==> src/rtl/vga_pattern_pkg.sv <==
// rtl/vga_pattern_pkg.sv - shared pattern modes and bit-position constants for the scrolling test pattern
//
// Contents:
//   pattern_mode_t   pattern select encoding (CHECKER, BARS, BANDS, XOR)
//   CHECKER_BIT      coordinate bit whose parity forms the checkerboard (16-pixel squares)
//   BAR_*_BASE       low bit of the per-channel slice used by BARS and BANDS
//   XOR_*_BASE       low bit of the per-channel slice taken from mx ^ my
//   PATTERN_TOP_BASE highest slice base; coordinates must cover it plus one colour field

package vga_pattern_pkg;

    typedef enum logic [1:0] {
        CHECKER = 2'd0,
        BARS    = 2'd1,
        BANDS   = 2'd2,
        XOR     = 2'd3
    } pattern_mode_t;

    localparam int CHECKER_BIT = 4;

    localparam int BAR_R_BASE = 4;
    localparam int BAR_G_BASE = 5;
    localparam int BAR_B_BASE = 6;

    localparam int XOR_R_BASE = 3;
    localparam int XOR_G_BASE = 4;
    localparam int XOR_B_BASE = 5;

    localparam int PATTERN_TOP_BASE = 6;

endpackage

==> src/rtl/vga_scroll_offset.sv <==
// rtl/vga_scroll_offset.sv - one scroll axis: offset register stepped by a signed speed once per frame
//
// Parameters:
//   COORD_W  offset width; arithmetic wraps modulo 2^COORD_W
//   SPEED_W  width of the unsigned speed magnitude (must not exceed COORD_W)
// Ports:
//   clk      pixel clock
//   reset    asynchronous, active-high; clears the offset
//   tick     frame-boundary enable, high for the single cycle whose edge commits the update
//   pause    when high the offset holds even on a tick
//   speed    step magnitude in pixels per frame
//   dir      0 = offset increments, 1 = offset decrements
//   offset   current scroll offset

module vga_scroll_offset #(
    parameter int COORD_W = 10,
    parameter int SPEED_W = 4
) (
    input  logic               clk,
    input  logic               reset,
    input  logic               tick,
    input  logic               pause,
    input  logic [SPEED_W-1:0] speed,
    input  logic               dir,
    output logic [COORD_W-1:0] offset
);

    generate
        if (SPEED_W > COORD_W) begin : g_bad_speed_w
            $error("vga_scroll_offset: SPEED_W must not exceed COORD_W");
        end
    endgenerate

    // Zero-extended magnitude; the subtract path relies on natural
    // two's-complement wrap, so 0 - s lands on 2^COORD_W - s.
    logic [COORD_W-1:0] step;
    assign step = COORD_W'(speed);

    logic [COORD_W-1:0] offset_next;
    assign offset_next = dir ? (offset - step) : (offset + step);

    always_ff @(posedge clk or posedge reset) begin
        if (reset) begin
            offset <= '0;
        end else if (tick && !pause) begin
            offset <= offset_next;
        end
    end

endmodule

==> src/rtl/vga_scroll_pattern.sv <==
// rtl/vga_scroll_pattern.sv - scrolling test-pattern generator between the sync generator and the pin mapping
//
// Build option: VGA_PATTERN_VSCROLL_EN enables vertical scrolling; when undefined the
// vertical offset is a constant 0 and speed_y/dir_y are accepted but ignored.
//
// Parameters:
//   COORD_W  beam coordinate / scroll offset width (>= 6 + COLOR_W)
//   COLOR_W  bits per colour channel
//   SPEED_W  width of the per-axis speed magnitudes
// Ports:
//   clk, reset             pixel clock; asynchronous active-high reset
//   hpos, vpos, display_on beam position and visible-area flag from the sync generator
//   hsync_in, vsync_in     syncs from the sync generator
//   mode                   pattern select, committed only at frame boundaries
//   speed_x/y, dir_x/y     per-axis scroll magnitude and direction (1 = decrement)
//   pause                  freezes both offsets
//   r, g, b                registered colour, one cycle after the beam inputs
//   hsync_out, vsync_out   syncs delayed one cycle to stay aligned with colour
//   frame_tick             one-cycle pulse per vsync rising edge

module vga_scroll_pattern
    import vga_pattern_pkg::*;
#(
    parameter int COORD_W = 10,
    parameter int COLOR_W = 2,
    parameter int SPEED_W = 4
) (
    input  logic               clk,
    input  logic               reset,
    input  logic [COORD_W-1:0] hpos,
    input  logic [COORD_W-1:0] vpos,
    input  logic               display_on,
    input  logic               hsync_in,
    input  logic               vsync_in,
    input  logic [1:0]         mode,
    input  logic [SPEED_W-1:0] speed_x,
    input  logic [SPEED_W-1:0] speed_y,
    input  logic               dir_x,
    input  logic               dir_y,
    input  logic               pause,
    output logic [COLOR_W-1:0] r,
    output logic [COLOR_W-1:0] g,
    output logic [COLOR_W-1:0] b,
    output logic               hsync_out,
    output logic               vsync_out,
    output logic               frame_tick
);

    generate
        if (COORD_W < PATTERN_TOP_BASE + COLOR_W) begin : g_bad_coord_w
            $error("vga_scroll_pattern: COORD_W must be at least 6 + COLOR_W");
        end
    endgenerate

    // ------------------------------------------------------------------
    // Frame boundary detection. vsync_q powers up high so a vsync that is
    // already asserted when reset releases is not mistaken for a new frame.
    // ------------------------------------------------------------------
    logic vsync_q;
    logic boundary;

    assign boundary = vsync_in && !vsync_q;

    always_ff @(posedge clk or posedge reset) begin
        if (reset) begin
            vsync_q    <= 1'b1;
            frame_tick <= 1'b0;
        end else begin
            vsync_q    <= vsync_in;
            frame_tick <= boundary;
        end
    end

    // Mode is only committed at the boundary so a mid-frame change never
    // splits one frame across two patterns.
    pattern_mode_t mode_s;

    always_ff @(posedge clk or posedge reset) begin
        if (reset) begin
            mode_s <= CHECKER;
        end else if (boundary) begin
            mode_s <= pattern_mode_t'(mode);
        end
    end

    // ------------------------------------------------------------------
    // Scroll offsets
    // ------------------------------------------------------------------
    logic [COORD_W-1:0] off_x;
    logic [COORD_W-1:0] off_y;

    vga_scroll_offset #(
        .COORD_W (COORD_W),
        .SPEED_W (SPEED_W)
    ) u_off_x (
        .clk    (clk),
        .reset  (reset),
        .tick   (boundary),
        .pause  (pause),
        .speed  (speed_x),
        .dir    (dir_x),
        .offset (off_x)
    );

`ifdef VGA_PATTERN_VSCROLL_EN
    vga_scroll_offset #(
        .COORD_W (COORD_W),
        .SPEED_W (SPEED_W)
    ) u_off_y (
        .clk    (clk),
        .reset  (reset),
        .tick   (boundary),
        .pause  (pause),
        .speed  (speed_y),
        .dir    (dir_y),
        .offset (off_y)
    );
`else
    assign off_y = '0;

    logic vscroll_unused;
    assign vscroll_unused = ^{speed_y, dir_y};
`endif

    // ------------------------------------------------------------------
    // Pattern generation on the scrolled coordinates
    // ------------------------------------------------------------------
    logic [COORD_W-1:0] mx;
    logic [COORD_W-1:0] my;
    logic [COORD_W-1:0] t;

    assign mx = hpos + off_x;
    assign my = vpos + off_y;
    assign t  = mx ^ my;

    // Each pattern reads only a few bits of the scrolled coordinates.
    logic coord_unused;
    assign coord_unused = ^{mx, my, t};

    logic [COLOR_W-1:0] r_n;
    logic [COLOR_W-1:0] g_n;
    logic [COLOR_W-1:0] b_n;

    always_comb begin
        r_n = '0;
        g_n = '0;
        b_n = '0;
        if (display_on) begin
            case (mode_s)
                CHECKER: begin
                    r_n = {COLOR_W{mx[CHECKER_BIT] ^ my[CHECKER_BIT]}};
                    g_n = r_n;
                    b_n = r_n;
                end
                BARS: begin
                    r_n = mx[BAR_R_BASE +: COLOR_W];
                    g_n = mx[BAR_G_BASE +: COLOR_W];
                    b_n = mx[BAR_B_BASE +: COLOR_W];
                end
                BANDS: begin
                    r_n = my[BAR_R_BASE +: COLOR_W];
                    g_n = my[BAR_G_BASE +: COLOR_W];
                    b_n = my[BAR_B_BASE +: COLOR_W];
                end
                XOR: begin
                    r_n = t[XOR_R_BASE +: COLOR_W];
                    g_n = t[XOR_G_BASE +: COLOR_W];
                    b_n = t[XOR_B_BASE +: COLOR_W];
                end
                default: begin
                    r_n = '0;
                    g_n = '0;
                    b_n = '0;
                end
            endcase
        end
    end

    // Colour and syncs share one register stage so they stay aligned.
    always_ff @(posedge clk or posedge reset) begin
        if (reset) begin
            r         <= '0;
            g         <= '0;
            b         <= '0;
            hsync_out <= 1'b0;
            vsync_out <= 1'b0;
        end else begin
            r         <= r_n;
            g         <= g_n;
            b         <= b_n;
            hsync_out <= hsync_in;
            vsync_out <= vsync_in;
        end
    end

endmodule

==> config.mk <==
export PLATFORM = ihp-sg13g2
export DESIGN_NAME = vga_scroll_pattern
export DESIGN_NICKNAME = d
export VERILOG_FILES = /design/src/rtl/vga_pattern_pkg.sv /design/src/rtl/vga_scroll_offset.sv /design/src/rtl/vga_scroll_pattern.sv
export SDC_FILE = /design/constraint.sdc
export NUM_CORES = 1
export LEC_CHECK = 0
export BUFFER_PORTS_ARGS = -buffer_cell sg13g2_buf_2
export CAP_MARGIN = 10
export CORE_AREA = 20 20 89 108
export CTS_CLUSTER_DIAMETER = 120
export DETAILED_ROUTE_END_ITERATION = 10
export DIE_AREA = 0 0 109 128
export PLACE_DENSITY_LB_ADDON = 0.12
export SETUP_SLACK_MARGIN = 0.05
export SKIP_LAST_GASP = 1
export SLEW_MARGIN = 10
export SYNTH_ARGS = -nofsm -noshare
export SYNTH_HDL_FRONTEND = slang
export SYNTH_HIERARCHICAL = 1
export SYNTH_SLANG_ARGS = --single-unit
==> constraint.sdc <==
create_clock -name clk -period 1.2 [get_ports clk]
set_input_delay 0.12 -clock clk [delete_from_list [all_inputs] [get_ports clk]]
set_output_delay 0.12 -clock clk [all_outputs]
set_load 0.01 [all_outputs]
# Yosys cells after proc, flatten, opt, wreduce, memory -nomap -nowiden
# Index checks and enable logic that the tools add are counted.
dict set report classes {
  addsub 3
  n_eq_ne 3
  n_mux 7
  bitwise_logic 2
  n_reduce_logical 5
}
# cell count
set ops {}
lappend ops {{case mux 2 bit (4 select lines)} 3}
lappend ops {{adder 10 x 4 -> 10 bit} 1}
lappend ops {{2-to-1 mux 10 bit} 1}
lappend ops {{subtractor 10 x 4 -> 10 bit} 1}
lappend ops {{adder 8 bit} 1}
lappend ops {{XOR 7 bit} 1}
lappend ops {{2-to-1 mux 2 bit} 3}
lappend ops {{equality test 2 bit (second input constant)} 2}
lappend ops {{equality test 2 x 1 -> 1 bit (second input constant)} 1}
lappend ops {{logical AND 1 bit} 2}
lappend ops {{zero test 1 bit} 2}
lappend ops {{zero test 2 bit} 1}
lappend ops {{XOR 1 bit} 1}
dict set report totals {
  register_bits 22
  in_bits 38
  output_inout_bits 9
  word_cells 29
}

# Logic depth before layout (Yosys ltp)
# Gate-level depths: netlist of run 1.
dict set report logic_depth {
  word_depth 4
  ltp_mapped 9
  ltp_nobuf 7
}

# Cells and area by module
# Netlist of run 1, hierarchy kept.
# mod n_inst cells_per_inst area_per_inst_um2 seq_area_each_um2
set modules_own_cells {}
lappend modules_own_cells {vga_scroll_pattern 1 98 1416.9 489.9}
lappend modules_own_cells {vga_scroll_offset 1 81 1339.0 489.9}

# Worst setup path before layout of run 1
# No wires, ideal clock.
dict set report synth_timing {
  path_type {register to register}
  from {reg u_off_x.offset[0]}
  to {reg g[0]}
  setup_ns 0.135
  arrival_time_ns 1.161
  required_time_ns 1.065
  slack_ns -0.096
  path_stages_with_launch 8
  path_buffers 0
  period_less_slack_ns 1.296
  cell_sequence {dfrbpq_1 > and3_1 > o21ai_1 > a22oi_1 > xnor2_1 > xnor2_1 > a21oi_1 > nor4_2}
}
dict set report synth_between {
  elab_chain_len 4
  elab_cells_between_ends 5
}
# element line
set synth_rtl {}
lappend synth_rtl {{start: declaration} vga_scroll_offset.sv:25} ;# output logic [COORD_W-1:0] offset
lappend synth_rtl {{start signal: assignment} vga_scroll_offset.sv:46} ;# offset <= offset_next;
lappend synth_rtl {{adder 8 bit *} vga_scroll_pattern.sv:132} ;# assign mx = hpos + off_x;
lappend synth_rtl {{XOR 7 bit / XOR 1 bit (equally long branches)} {vga_scroll_pattern.sv:134, vga_scroll_pattern.sv:151}}
lappend synth_rtl {{case mux 2 bit (4 select lines) *} vga_scroll_pattern.sv:149} ;# case (mode_s)
lappend synth_rtl {{2-to-1 mux 2 bit *} vga_scroll_pattern.sv:148} ;# if (display_on) begin
lappend synth_rtl {{named net g_n[0]} vga_scroll_pattern.sv:141} ;# logic [COLOR_W-1:0] g_n;
lappend synth_rtl {{end signal: assignment} vga_scroll_pattern.sv:189} ;# g <= g_n;
lappend synth_rtl {{end: declaration} vga_scroll_pattern.sv:42} ;# output logic [COLOR_W-1:0] g,
# The timed path passes the listed nets; every way through them passes the cells marked *.
# A chain may end at the register's enable or synchronous reset.

# Worst setup path after layout of run 1
dict set report layout_timing {
  from {reg u_off_x.offset[0]}
  to {reg u_off_x.offset[5]}
}
dict set report layout_between {
  elab_chain_len 2
  elab_cells_between_ends 3
}
# element line
set layout_rtl {}
lappend layout_rtl {{adder 10 x 4 -> 10 bit / subtractor 10 x 4 -> 10 bit (equally long branches)} vga_scroll_offset.sv:40} ;# assign offset_next = dir ? (offset - step) : (offset + step);
lappend layout_rtl {{2-to-1 mux 10 bit *} vga_scroll_offset.sv:40}
# Mark *: on every way between the ends. The rest lies on a longest branch, timed or not.

==> flow_metrics.tcl, run 1 <==
set metrics [dict create \
    status "finished, violations left" \
    violations "setup timing" \
    p_leak_uw 0.170 \
    drt-initial-drc-count 84 \
    crit_type "reg -> reg" \
    cts_buffer_depth 2 \
    switchingPower_uw 900 \
    final_util_pct 56.4 \
    placed_cell_area_sq_mm 0.00305 \
    area_delta_synth_final_pct 26.4 \
    p_per_area_mw_per_mm2 889 \
    core-area_sq_mm 0.00571 \
    grt_max_degree 9 \
    cts_num_sinks 18 \
    cts_root_buf "buf_4" \
    finish.instance_area_sq_mm 0.00322 \
    swShare_pct 31.5 \
    grt_pass1_wl_microns 8330 \
    fin_crit_sh_pct 111 \
    clkLatencyLatePin_ps 190 \
    tightest_slew_ps 239 \
    grt_setup_unrepaired "true" \
    crit_top_cell "a22oi_1" \
    yosysWarningCount 4 \
    p_int_uw 1960 \
    route.detailed.drc 0 \
    crit_slowest_cell "dfrbpq_2" \
    final_hold_viol_count 0 \
    regArea_sq_um 884 \
    grt_use_total_pct 5.43 \
    routabilityCongestion 0.525 \
    netlist_instances 169 \
    diodes 0 \
    nFillCells 340 \
    slowest_delay_ps 210 \
    cp.required_ps 1270 \
    synth.avg_cell_area_sq_um 15.1 \
    pre_cts_ws_ps -144 \
    die-area_sq_mm 0.0140 \
    clock_skew_ps 7.78 \
    setup-violations-final 8 \
    setup_slack_ps -126 \
    fin_crit_ps 1330 \
    avgRoutedWirePerCell_microns 20.8 \
    max_freq_ghz 0.754 \
    slew_headroom_pct 90.5 \
    grt_pass1_vias 1359 \
    totalWireLength_microns 5190 \
    antenna_left 0 \
    synth_fp_nets 207 \
    ir_drop_mv 19.9 \
    crit_path_start_kind "flop" \
    placed_cells 236 \
    cts_buffers 5 \
    syn_area_sq_mm 0.00255 \
    hold_path_class "in -> reg" \
    rows 22 \
    cp_cell_sequence "buf_8 -> o21ai_1 -> a22oi_1 -> buf_2 -> a22oi_1 -> a21o_1 -> a21o_2 -> mux2_1 -> xnor2_1" \
    cts_tree "built" \
    io_pins 47 \
    grt_antenna_before_repair 0 \
    via_count 1391 \
    layout-drive-gt1-share_pct 21.2 \
    clk_pin_slew_ps 40 \
    multi_input_area_sq_mm 0.00153 \
    io_buffers 34 \
    vias_per_cell 5.56 \
    p_clk_share_pct 10.8 \
    crit_arrival_ps 1390 \
    die_x_microns 109 \
    instances_no_fill 250 \
    drv_cap 0 \
    htreeDepth 2 \
    maxSlewViolCount 0 \
    end_kind "flop" \
    grt_overflow 0 \
    dp_hpwl_microns 4260 \
    start_util_pct 44.6 \
    drv_fanout 0 \
    seqPwrFrac_pct 40.9 \
    cp_max_fo 6 \
    p_total_uw 2860 \
    comb_power_share_pct 48.3 \
    chipHeight_microns 128 \
    dr.pass1.iters 4 \
    tap_cells 0 \
    fin_nets 287 \
]
placed cells by master (no fill, tap or decap), types with 5 or more instances in the layout:
cell,count
xnor2_1,21
nand2b_1,5
buf_1,40
o21ai_1,14
and2_1,6
nand3_1,5
nor2_1,8
inv_1,12
dfrbpq_1,17
buf_2,39
mux2_1,6
nor2b_1,5
a22oi_1,6
nand2_1,11
xor2_1,5
a21oi_1,6
nand4_1,5
buf_4,5
layer usage:
metal | up-vias | global-route usage (%) | share of wire (%) | wire (microns)
Metal4 | 0 | 0.324 | 3.6 | 185
Metal3 | 32 | 6.81 | 36 | 1850
Metal1 | 764 | - | - | -
Metal2 | 595 | 16.1 | 61 | 3160
Metal5 | - | 0 | 0 | 0
stage by stage:
| step | hold slack [ps] | TNS [ps] |
|---|---|---|
| floorplan | 152 | -160 |
| detailed placement | 213 | -868 |
| CTS | 19.5 | -784 |
| finish | 23.8 | -830 |
| global route | 8.74 | -1550 |
| global placement | 212 | -570 |
cell type report:
cell class | instances | share of cell area (%)
Inverter | 10 | 1.69
Multi-Input combinational cell | 135 | 47.5
Clock inverter | 2 | 0.338
Sequential cell | 18 | 27.5
Clock buffer | 6 | 2.48
Timing Repair Buffer | 79 | 20.5
timing repair:
action / in CTS / in global routing
setup buffers: 4 / 2
endpoints found under the setup margin: 8 / 10
gates resized for setup: 3 / 4
pin swaps: 11 / 7
hold buffers: 0 / 0
sequential cells by signal, summed over array words and instances, names as in the netlist:
register / flops
u_off_x/offset: 8
b: 2
mode_s: 2
frame_tick: 1
g: 1
hsync_out: 1
r: 1
vsync_out: 1
vsync_q: 1
critical path, delay by kind of cell (launching register included):
family | cells | cell delay, ps
AO/OA/AOI/OAI | 5 | 560
flip-flops | 1 | 210
buffers and inverters | 2 | 200
multiplexers | 1 | 170
XOR/XNOR | 1 | 90
worst paths after layout:
kind,from,endpoint,slack (ps),cells past startpoint
worst max register to register,u_off_x/offset[0],u_off_x/offset[5],-130,9
min in group asynchronous,reset,vsync_q,160,2
max in group asynchronous,reset,mode_s[0],750,3
worst min-delay path,hsync_in,hsync_out,20,1
worst min register to register,u_off_x/offset[7],u_off_x/offset[7],310,1
worst max-delay path,u_off_x/offset[0],u_off_x/offset[5],-130,9
power groups by stage:
stage,Clock (uW),Sequential (uW),Combinational (uW)
after floorplan,0,1210,830
after global placement,0,1170,1220
after detailed placement,0,1170,1270
after CTS,319,1170,1350
after global routing,344,1190,1520
final,309,1170,1380
No activity file was read; power rests on OpenSTA's default activity.
==> run 2, diff against run 1 <==
--- a/config.mk
+++ b/config.mk
@@ -11,6 +11,7 @@
 export CTS_CLUSTER_DIAMETER = 120
 export DETAILED_ROUTE_END_ITERATION = 10
 export DIE_AREA = 0 0 109 128
+export HOLD_SLACK_MARGIN = 0.12
 export PLACE_DENSITY_LB_ADDON = 0.12
 export SETUP_SLACK_MARGIN = 0.05
 export SKIP_LAST_GASP = 1
==> flow_metrics.tcl, run 2 (synthesis results as in run 1) <==
set metrics [dict create \
    fin_crit_sh_pct 110 \
    p_per_area_mw_per_mm2 877 \
    violations "setup timing" \
    clkLatencyLatePin_ps 190 \
    cts_root_buf "buf_4" \
    hold_path_class "in -> reg" \
    setup-violations-final 8 \
    largest_register_ffs 8 \
    drv_cap 0 \
    whs_ps 143 \
    grt_overflow 0 \
    clock_skew_ps 7.74 \
    setup_tns_ps -814 \
    crit_type "reg -> reg" \
    tap_cells 0 \
    mostFrequentLayoutCells "40 x buf_1, 39 x buf_2, 21 x xnor2_1" \
    grt_pass1_wl_microns 8370 \
    end_kind "flop" \
    drv_fanout 0 \
    slew_headroom_pct 90.5 \
    nFillCells 338 \
    crit_arrival_ps 1390 \
    routabilityCongestion 0.525 \
    layout-drive-gt1-share_pct 20.9 \
    dp_hpwl_microns 4260 \
    cp_max_fo 6 \
    layout_commonest_cell "buf_1" \
    top_register "u_off_x/offset" \
    drt-initial-drc-count 85 \
    cts_buffers 5 \
    via_count 1406 \
    fin_nets 290 \
    cp.required_ps 1270 \
    cts_num_sinks 18 \
    maxSlewViolCount 0 \
    grt_pass1_vias 1368 \
    crit_path_start_kind "flop" \
    setup_slack_ps -120 \
    diodes 0 \
    rows 22 \
    htreeDepth 2 \
    status "finished, violations left" \
    p_leak_uw 0.168 \
    max_freq_ghz 0.757 \
    fin_crit_ps 1320 \
    antenna_left 0 \
    clk_pin_slew_ps 40 \
    ir_drop_mv 19.8 \
    start_util_pct 44.6 \
    area_delta_synth_final_pct 28.3 \
    dr.pass1.iters 4 \
    placed_cells 236 \
    die_x_microns 109 \
    core-area_sq_mm 0.00571 \
    chipHeight_microns 128 \
    tightest_slew_ps 239 \
    grt_use_total_pct 5.45 \
    vias_per_cell 5.56 \
    top_regs "u_off_x/offset: 8 flops, b: 2 flops, mode_s: 2 flops" \
    grt_antenna_before_repair 0 \
    io_buffers 34 \
    route.detailed.drc 0 \
    finish.instance_area_sq_mm 0.00327 \
    totalWireLength_microns 5220 \
    cts_buffer_depth 2 \
    instances_no_fill 253 \
    final_hold_viol_count 0 \
    grt_max_degree 9 \
    die-area_sq_mm 0.0140 \
    cts_tree "built" \
    avgRoutedWirePerCell_microns 20.6 \
    grt_setup_unrepaired "true" \
    io_pins 47 \
    placed_cell_area_sq_mm 0.00305 \
    final_util_pct 57.2 \
]
## run 2: what timing repair did
action	CTS	global route
hold buffers	2	1
resized for setup	3	4
endpoints found under the setup margin	8	10
endpoints found under the hold margin	3	1
pin swaps	11	7
setup buffers	4	2
## run 2: area by class of cell
type	count	area [sq um]	area share, %
clock buffer	6	79.8	2.44
clock inverter	2	10.9	0.333
inverter	10	54.4	1.67
multi-input combinational	135	1530	46.8
sequential	18	884	27.1
timing repair buffer	82	709	21.7
## run 2: routing by layer
layer / share of wire [%] / global-route usage (%) / wire, microns / vias up
Metal1: - / - / - / 770
Metal3: 35 / 6.84 / 1840 / 41
Metal4: 4.3 / 0.324 / 225 / 0
Metal5: 0 / 0 / 0 / -
Metal2: 60 / 16.2 / 3150 / 595
## run 2: worst paths after layout
path | slack, ps | startpoint | end | depth (start not counted)
min in group asynchronous | 160 | reset | vsync_q | 2
setup / recovery | -120 | u_off_x/offset[0] | u_off_x/offset[5] | 9
setup reg to reg | -120 | u_off_x/offset[0] | u_off_x/offset[5] | 9
hold / removal | 140 | mode[1] | mode_s[1] | 2
max in group asynchronous | 750 | reset | mode_s[0] | 3
hold reg to reg | 310 | u_off_x/offset[7] | u_off_x/offset[7] | 1
## run 2: through the flow
step	power (uW)	worst slack [ps]
4_1_cts	2840	-118
2_1_floorplan	2040	-56.7
6_report	2860	-120
3_3_place_gp	2390	-94.6
3_5_place_dp	2450	-144
5_1_grt	3060	-240
## run 2: power breakdown
group          switching [uW]  internal [uW]  total [uW]
Sequential               95.3           1070        1170
Clock                     142            167         310
Combinational             661            725        1390
Total                     898           1970        2860
## run 2: critical path, stage by stage (launching register included)
cell      delay, ps
dfrbpq_2        210
buf_8            80
o21ai_1          50
a22oi_1         130
buf_2           120
a22oi_1          70
a21o_1          130
a21o_2          180
mux2_1          170
xnor2_1          90
==> run 3, diff against run 2 <==
--- a/config.mk
+++ b/config.mk
@@ -8,13 +8,13 @@
 export BUFFER_PORTS_ARGS = -buffer_cell sg13g2_buf_2
 export CAP_MARGIN = 10
 export CORE_AREA = 20 20 89 108
+export CTS_BUF_LIST = sg13g2_buf_16
 export CTS_CLUSTER_DIAMETER = 120
 export DETAILED_ROUTE_END_ITERATION = 10
 export DIE_AREA = 0 0 109 128
 export HOLD_SLACK_MARGIN = 0.12
 export PLACE_DENSITY_LB_ADDON = 0.12
 export SETUP_SLACK_MARGIN = 0.05
-export SKIP_LAST_GASP = 1
 export SLEW_MARGIN = 10
 export SYNTH_ARGS = -nofsm -noshare
 export SYNTH_HDL_FRONTEND = slang
==> flow_metrics.tcl, run 3 (synthesis results as in run 1) <==
set metrics [dict create \
    grt_pass1_wl_microns 8390 \
    tightest_slew_ps 250 \
    status "finished, violations left" \
    placed_cell_area_sq_mm 0.00305 \
    via_count 1391 \
    cp_cell_sequence "buf_8 -> o21ai_1 -> a22oi_1 -> buf_2 -> a22oi_1 -> a21o_1 -> a21o_2 -> mux2_1 -> xnor2_1" \
    multi_input_area_sq_mm 0.00153 \
    rr_worst_depth 9 \
    crit_start "u_off_x/offset[0]" \
    grt.busiest_layer "Metal2" \
    crit_path_end "u_off_x/offset[5]" \
    ir_drop_mv 6.31 \
    chipHeight_microns 128 \
    core-area_sq_mm 0.00571 \
    grt_antenna_before_repair 0 \
    instances_no_fill 252 \
    tap_cells 0 \
    p_per_area_mw_per_mm2 991 \
    violations "setup timing" \
    crit_top_cell "a22oi_1" \
    top_regs "u_off_x/offset: 8 flops, b: 2 flops, mode_s: 2 flops" \
    crit_slowest_cell "dfrbpq_2" \
    end_kind "flop" \
    regArea_sq_um 884 \
    crit_type "reg -> reg" \
    metal2_usage_pct 16.2 \
    avgRoutedWirePerCell_microns 20.6 \
    io_buffers 34 \
    maxSlewViolCount 0 \
    drv_cap 0 \
    finish.instance_area_sq_mm 0.00340 \
    setup-violations-final 8 \
    r2r_slack_ps -120 \
    p_leak_uw 0.165 \
    antenna_left 0 \
    whs_ps 183 \
    route.detailed.drc 0 \
    io_pins 47 \
    diodes 0 \
    reg2reg_to "u_off_x/offset[5]" \
    cts_buffer_depth 2 \
    dr.pass1.iters 4 \
    hold_path_class "in -> reg" \
    slew_headroom_pct 90.0 \
    clkLatencyLatePin_ps 130 \
    clk_pin_slew_ps 20 \
    top_register "u_off_x/offset" \
    start_util_pct 44.6 \
    cp_max_fo 6 \
    mostFrequentLayoutCells "39 x buf_2, 39 x buf_1, 21 x xnor2_1" \
    metal3_usage_pct 6.61 \
    largest_register_ffs 8 \
    die_x_microns 109 \
    routabilityCongestion 0.525 \
    grt_setup_unrepaired "true" \
    htreeDepth 2 \
    cts_root_buf "buf_16" \
    final_hold_viol_count 0 \
    grt.metal4_usage_pct 0.576 \
    grt_pass1_vias 1389 \
    fin_crit_ps 1320 \
    drt-initial-drc-count 109 \
    clock_skew_ps 2.57 \
    cp.required_ps 1210 \
    cts_num_sinks 18 \
    cts_buffers 5 \
    area_delta_synth_final_pct 33.6 \
    dp_hpwl_microns 4260 \
    grt_use_total_pct 5.43 \
    crit_path_start_kind "flop" \
    slowest_delay_ps 200 \
    drv_fanout 0 \
    rows 22 \
    vias_per_cell 5.52 \
    layout-drive-gt1-share_pct 21.0 \
    grt_max_degree 9 \
    fin_nets 289 \
    fin_crit_sh_pct 110 \
    max_freq_ghz 0.755 \
    r2r-start "u_off_x/offset[0]" \
    placed_cells 236 \
    die-area_sq_mm 0.0140 \
    grt_overflow 0 \
    crit_arrival_ps 1330 \
    setup_slack_ps -124 \
    cts_tree "built" \
    nFillCells 321 \
    totalWireLength_microns 5180 \
]
==> run 3: power by group <==
| group | internal [uW] | total [uW] | switching (uW) |
|---|---|---|---|
| sequential | 1080 | 1170 | 94.2 |
| clock | 613 | 819 | 206 |
| combinational | 723 | 1380 | 657 |
| total | 2410 | 3370 | 958 |
==> run 3: repair_timing <==
action | CTS | global route
setup buffers | 4 | 2
hold buffers | 2 | 0
endpoints found under the setup margin | 8 | 10
gates resized for setup | 3 | 4
pin swaps | 11 | 8
hold endpoints to repair | 3 | 0
==> run 3: metrics by stage <==
| step | utilization [%] | power (uW) | TNS [ps] | worst slack, ps |
|---|---|---|---|---|
| global placement | 53.5 | 2390 | -570 | -94.6 |
| detailed placement | 53.5 | 2450 | -868 | -144 |
| global route | 59.6 | 3570 | -1530 | -237 |
| floorplan | - | 2040 | -160 | -56.7 |
| finish | 59.6 | 3370 | -670 | -124 |
| CTS | 59.2 | 3350 | -758 | -114 |
==> run 3: worst max-delay path, delay by kind of cell (launching register included) <==
family | cells | cell delay (ps)
multiplexers | 1 | 170
flip-flops | 1 | 200
AO/OA/AOI/OAI | 5 | 560
XOR/XNOR | 1 | 90
buffers and inverters | 2 | 200
==> run 3: area by class of cell <==
class,instances,share of cell area (%)
timing repair buffer,81,20.4
sequential,18,26.0
clock buffer,5,6.67
inverter,10,1.60
multi-input combinational,135,44.9
clock inverter,3,0.480
==> run 3: per-layer routing <==
layer   part of all wire, %  wire length, microns
Metal3                   35                  1820
Metal2                   61                  3150
Metal5                    0                     0
Metal4                  4.0                   209
==> run 3: worst min-delay path by stage <==
| stage | cells after the start | start | end |
|---|---|---|---|
| floorplan | 0 | hsync_in | hsync_out |
| global placement | 1 | hsync_in | hsync_out |
| detailed placement | 1 | hsync_in | hsync_out |
| CTS | 2 | mode[0] | mode_s[0] |
| global route | 2 | mode[0] | mode_s[0] |
| finish | 2 | mode[0] | mode_s[0] |
